## config.mk

```make
export PLATFORM = asap7
export DESIGN_NAME = serial_frame_rx
export DESIGN_NICKNAME = d
export VERILOG_FILES = /design/src/rtl/serial_rx_pkg.sv /design/src/rtl/bit_sync_2ff.sv /design/src/rtl/serial_frame_rx.sv
export SDC_FILE = /design/constraint.sdc
export NUM_CORES = 1
export LEC_CHECK = 0
export BUFFER_PORTS_ARGS = -buffer_cell BUFx2_ASAP7_75t_R
export CORE_AREA = 1 1 7.2 7.4
export CORNER = TC
export DETAILED_ROUTE_END_ITERATION = 16
export DIE_AREA = 0 0 8.2 8.4
export MAX_ROUTING_LAYER = M5
export PLACE_DENSITY = 0.74
export SLEW_MARGIN = 20
export SYNTH_ARGS = -nofsm -noshare
export SYNTH_HDL_FRONTEND = slang
export SYNTH_SLANG_ARGS = --single-unit
```

## constraint.sdc

```tcl
# times in ps, capacitances in fF
create_clock -name clk -period 280 [get_ports clk]
set_input_delay 70 -clock clk [delete_from_list [all_inputs] [get_ports clk]]
set_output_delay 70 -clock clk [all_outputs]
set_load 10 [all_outputs]
```

## src/rtl/serial_rx_pkg.sv

```systemverilog
// Shared types and constants for the bit-serial frame receiver.
package serial_rx_pkg;

   typedef enum logic [2:0] {
      IDLE      = 3'd0,
      DATA      = 3'd1,
      PARITY    = 3'd2,
      STOP      = 3'd3,
      WAIT_IDLE = 3'd4
   } rx_state_e;

   localparam logic LINE_IDLE = 1'b1;
   localparam logic START_BIT = 1'b0;

   // Bits per frame on the line: start + data + optional parity + stop.
   function automatic int unsigned frame_len(input int unsigned data_w,
                                             input int unsigned parity_en);
      return data_w + 2 + parity_en;
   endfunction

endpackage

```

## src/rtl/bit_sync_2ff.sv

```systemverilog
// Two-flop synchronizer for a single asynchronous line.
module bit_sync_2ff #(
   parameter logic RST_VAL = 1'b1
) (
   input  logic clk,
   input  logic reset,
   input  logic d,
   output logic q
);

   logic r_meta;
   logic r_q;

   always_ff @(posedge clk or negedge reset) begin
      if (!reset) begin
         r_meta <= RST_VAL;
         r_q    <= RST_VAL;
      end else begin
         r_meta <= d;
         r_q    <= r_meta;
      end
   end

   assign q = r_q;

endmodule

```

## src/rtl/serial_frame_rx.sv

```systemverilog
// Bit-serial frame receiver: start/data/parity/stop framing, LSB first,
// delivered through a single-entry valid/ready holding register.
module serial_frame_rx
   import serial_rx_pkg::*;
#(
   parameter int unsigned DATA_W    = 8,
   parameter int unsigned PARITY_EN = 1
) (
   input  logic              clk,
   input  logic              reset,
   input  logic              rx_d,
   output logic [DATA_W-1:0] rx_data,
   output logic              rx_valid,
   input  logic              rx_ready,
   output logic              parity_err,
   output logic              frame_err,
   output logic              overrun
);

   localparam int unsigned     CNT_W    = (DATA_W > 1) ? $clog2(DATA_W) : 1;
   localparam logic [CNT_W-1:0] CNT_LAST = CNT_W'(DATA_W - 1);

   logic              w_s;
   logic [DATA_W-1:0] w_shift_nx;
   logic              w_deliver_ok;

   rx_state_e         r_state;
   logic [CNT_W-1:0]  r_cnt;
   logic [DATA_W-1:0] r_shift;
   logic              r_perr;
   logic [DATA_W-1:0] r_rx_data;
   logic              r_rx_valid;
   logic              r_parity_err;
   logic              r_frame_err;
   logic              r_overrun;

   bit_sync_2ff #(.RST_VAL(LINE_IDLE)) u_sync (
      .clk   (clk),
      .reset (reset),
      .d     (rx_d),
      .q     (w_s)
   );

   // New bit enters at the MSB so the LSB-first word ends up right-aligned.
   always_comb begin
      w_shift_nx             = r_shift;
      w_shift_nx[DATA_W-1]   = w_s;
      for (int i = 0; i < int'(DATA_W) - 1; i++) begin
         w_shift_nx[i] = r_shift[i+1];
      end
   end

   assign w_deliver_ok = !r_rx_valid || rx_ready;

   always_ff @(posedge clk or negedge reset) begin
      if (!reset) begin
         r_state      <= IDLE;
         r_cnt        <= '0;
         r_shift      <= '0;
         r_perr       <= 1'b0;
         r_rx_data    <= '0;
         r_rx_valid   <= 1'b0;
         r_parity_err <= 1'b0;
         r_frame_err  <= 1'b0;
         r_overrun    <= 1'b0;
      end else begin
         r_frame_err <= 1'b0;
         r_overrun   <= 1'b0;
         if (r_rx_valid && rx_ready) begin
            r_rx_valid <= 1'b0;
         end
         case (r_state)
            IDLE: begin
               if (w_s == START_BIT) begin
                  r_state <= DATA;
                  r_cnt   <= '0;
                  r_perr  <= 1'b0;
               end
            end
            DATA: begin
               r_shift <= w_shift_nx;
               r_cnt   <= r_cnt + CNT_W'(1);
               if (r_cnt == CNT_LAST) begin
                  r_state <= (PARITY_EN != 0) ? PARITY : STOP;
               end
            end
            PARITY: begin
               r_perr  <= w_s ^ (^r_shift);
               r_state <= STOP;
            end
            STOP: begin
               if (w_s == LINE_IDLE) begin
                  if (w_deliver_ok) begin
                     r_rx_data    <= r_shift;
                     r_parity_err <= (PARITY_EN != 0) ? r_perr : 1'b0;
                     r_rx_valid   <= 1'b1;
                  end else begin
                     r_overrun <= 1'b1;
                  end
                  r_state <= IDLE;
               end else begin
                  r_frame_err <= 1'b1;
                  r_state     <= WAIT_IDLE;
               end
            end
            WAIT_IDLE: begin
               // A stuck-low line must not be read as a stream of start bits.
               if (w_s == LINE_IDLE) begin
                  r_state <= IDLE;
               end
            end
            default: r_state <= IDLE;
         endcase
      end
   end

   assign rx_data    = r_rx_data;
   assign rx_valid   = r_rx_valid;
   assign parity_err = r_parity_err;
   assign frame_err  = r_frame_err;
   assign overrun    = r_overrun;

endmodule

```

==> flow_summary.json <==
{
  "dp_slack_ps": 26.43,
  "tightestPinTransition_ps": 71.42,
  "setup_viol": 0,
  "die_y_um": 8.400,
  "die_x_um": 8.200,
  "num_rows": 23,
  "setup_ws_ps": 22.95,
  "hold_buffers": 0,
  "cp_max_fo": 18,
  "clk_pin_slew_ps": 26,
  "async_reset_ff_share_pct": 100.0,
  "avgSynthCellArea_um2": 0.1577,
  "port_buffers": 15,
  "cp-end-kind": "register",
  "yosys.cell_count.top_type": "DFFASRHQNx1",
  "area_growth_pct": 21.05,
  "synth_common_cells": "29 x DFFASRHQNx1, 20 x INVx1, 12 x OA21x2",
  "relSlewSlack_pct": 77.68,
  "ys_seq_elements": 29,
  "cts_setup_buffers": 0,
  "fin_hold_ws_ps": 16.97,
  "crit_arrival_ps": 289,
  "regArea_um2": 10.99,
  "routedWlPerCell_um": 1.293,
  "multiInputGateArea_um2": 7.465,
  "clk_latency_ps": 49,
  "wl_um": 287,
  "clk_path_buf_depth": 2,
  "hpwl_um": 216,
  "hold_viol_final": 0,
  "route.detailed.vias_per_inst": 5.482,
  "maxCapViolCount": 0,
  "drt_iter0_drc": 48,
  "min_period_ps": 257.0,
  "status": "finished, final reports clean",
  "grt_pass1_vias": 1135,
  "max_freq_mhz": 3890,
  "fin_skew_ps": 3.972,
  "grtUsageTotal_pct": 7.775,
  "slew_viol_final": 0,
  "placed_area_um2": 23.44,
  "stdcell_area_um2": 24.06,
  "htreeDepth": 2,
  "fin_nets": 180,
  "synth_cells": 126,
  "critPathKind": "register to register",
  "critPathLaunchType": "register",
  "start_util_pct": 51.98,
  "ys_warn_count": 1,
  "synthFlopType": "DFFASRHQNx1",
  "power_density_nw_per_um2": 25210,
  "design.core.area_um2": 38.23,
  "rsz0062_at_grt": "no",
  "vias": 1217,
  "ctsResizeCount": 0,
  "grt_pass1_wl_um": 503,
  "fin_setup_tns_ps": 0,
  "p_leak_nw": 15.62,
  "ir_drop_uv": 8012,
  "cts_sinks": 29,
  "finalCritPeriodShare_pct": 91.80,
  "hold_class": "input pin to asynchronous set/reset pin",
  "fillCellCount": 197,
  "dr.pass1.iters": 2,
  "synth_largest_area_cell": "DFFASRHQNx1",
  "overflow": 0,
  "cts_made_buffers": 5,
  "gp_congestion": 0.5932,
  "design.die.area_um2": 68.88,
  "netlist_area_um2": 19.87,
  "detail-route-antenna-nets": 0,
  "ios": 16,
  "n_antenna_cell": 0,
  "ys_seq_area_share_pct": 55.32,
  "grt_max_degree": 20,
  "synth_area_leaders": "DFFASRHQNx1 55%, OA21x2 6.2%, AOI21x1 5.3%",
  "layout-drive-gt1-share_pct": 33.52,
  "cts_root_buf": "BUFx2",
  "worstPathRequired_ps": 312,
  "yosysUniqueCellTypes": 21,
  "drcViolationCount": 0,
  "power_uw": 606.5,
  "cts_tree": "built",
  "synth.top_cell.area_share_pct": 55.32
}
[stage by stage]
step,instances,util [%]
after global placement,215,61.33
after CTS,222,62.93
after detailed placement,215,61.33
final,222,62.93
after global routing,222,62.93
after floorplan,154,-
[worst paths after layout]
check	startpoint	slack (ps)	endpoint	cells past startpoint
max reg2reg	r_state[2]	23	rx_data[5]	5
max	r_state[2]	23	rx_data[5]	5
min reg2reg	u_sync.r_meta	47	u_sync.q	1
min in group clk	rx_d	19	u_sync.r_meta	1
min	reset	17	rx_data[6]	1
max in group asynchronous	reset	192	parity_err	2
[area by class of cell]
cell class / instances / share of cell area [%]
Tie cell: 29 / 5.273
Inverter: 21 / 3.879
Clock buffer: 7 / 2.545
Sequential cell: 29 / 45.70
Multi-Input combinational cell: 71 / 31.03
Timing Repair Buffer: 19 / 6.000
Tap cell: 46 / 5.576
[flip-flops by register name, summed over array words and instances (netlist names)]
register and count:
r_perr 1, u_sync.r_meta 1, r_cnt 3, r_shift 8
parity_err 1, u_sync.q 1, frame_err 1, r_state 3
overrun 1, rx_data 8, rx_valid 1
[routing by layer]
| layer | GRT usage, % | vias up | wire length [um] |
|---|---|---|---|
| M7 | - | - | 0 |
| M6 | - | 0 | 0 |
| M5 | 1.615 | 0 | 8 |
| M4 | 3.361 | 11 | 22 |
| M3 | 11.65 | 55 | 147 |
| M2 | 12.67 | 686 | 109 |
| M1 | - | 465 | - |
[power breakdown]
part,total (mW),internal (mW),switching [mW],leakage (nW)
clock,0.0715,0.0335,0.0381,0.648
combinational,0.315,0.145,0.170,9.78
sequential,0.220,0.178,0.0413,5.20
total,0.607,0.357,0.249,15.6
[critical path: stages (launching register included)]
cell and delay, ps:
DFFASRHQNx1 78, INVx2 20, OR4x1 48, AOI21x1 18
BUFx3 40, OA21x2 32
[cells in the final DEF, fill, tap and decap left out, drive strengths merged, types with 4 or more instances in the layout]
| cell type | n |
|---|---|
| AND2 | 9 |
| AOI21 | 9 |
| BUF | 26 |
| DFFASRHQN | 29 |
| INV | 21 |
| NAND2 | 10 |
| NOR2 | 4 |
| OA21 | 12 |
| OR3 | 4 |
| TIEHI | 29 |
| XNOR2 | 6 |
[cell families (layout without fill, tap and decap cells)]
family / Yosys count / after routing / synth area share, %
other: 1 / 29 / 0.2201
DFF: 29 / 29 / 55.32
xor gates and xnor gates: 8 / 8 / 6.456
buffers and inverters: 25 / 47 / 6.897
and+or+nand+nor: 33 / 33 / 14.67
AOI/OAI and AO/OA: 30 / 30 / 16.43
(Power assumes the default switching activity.)
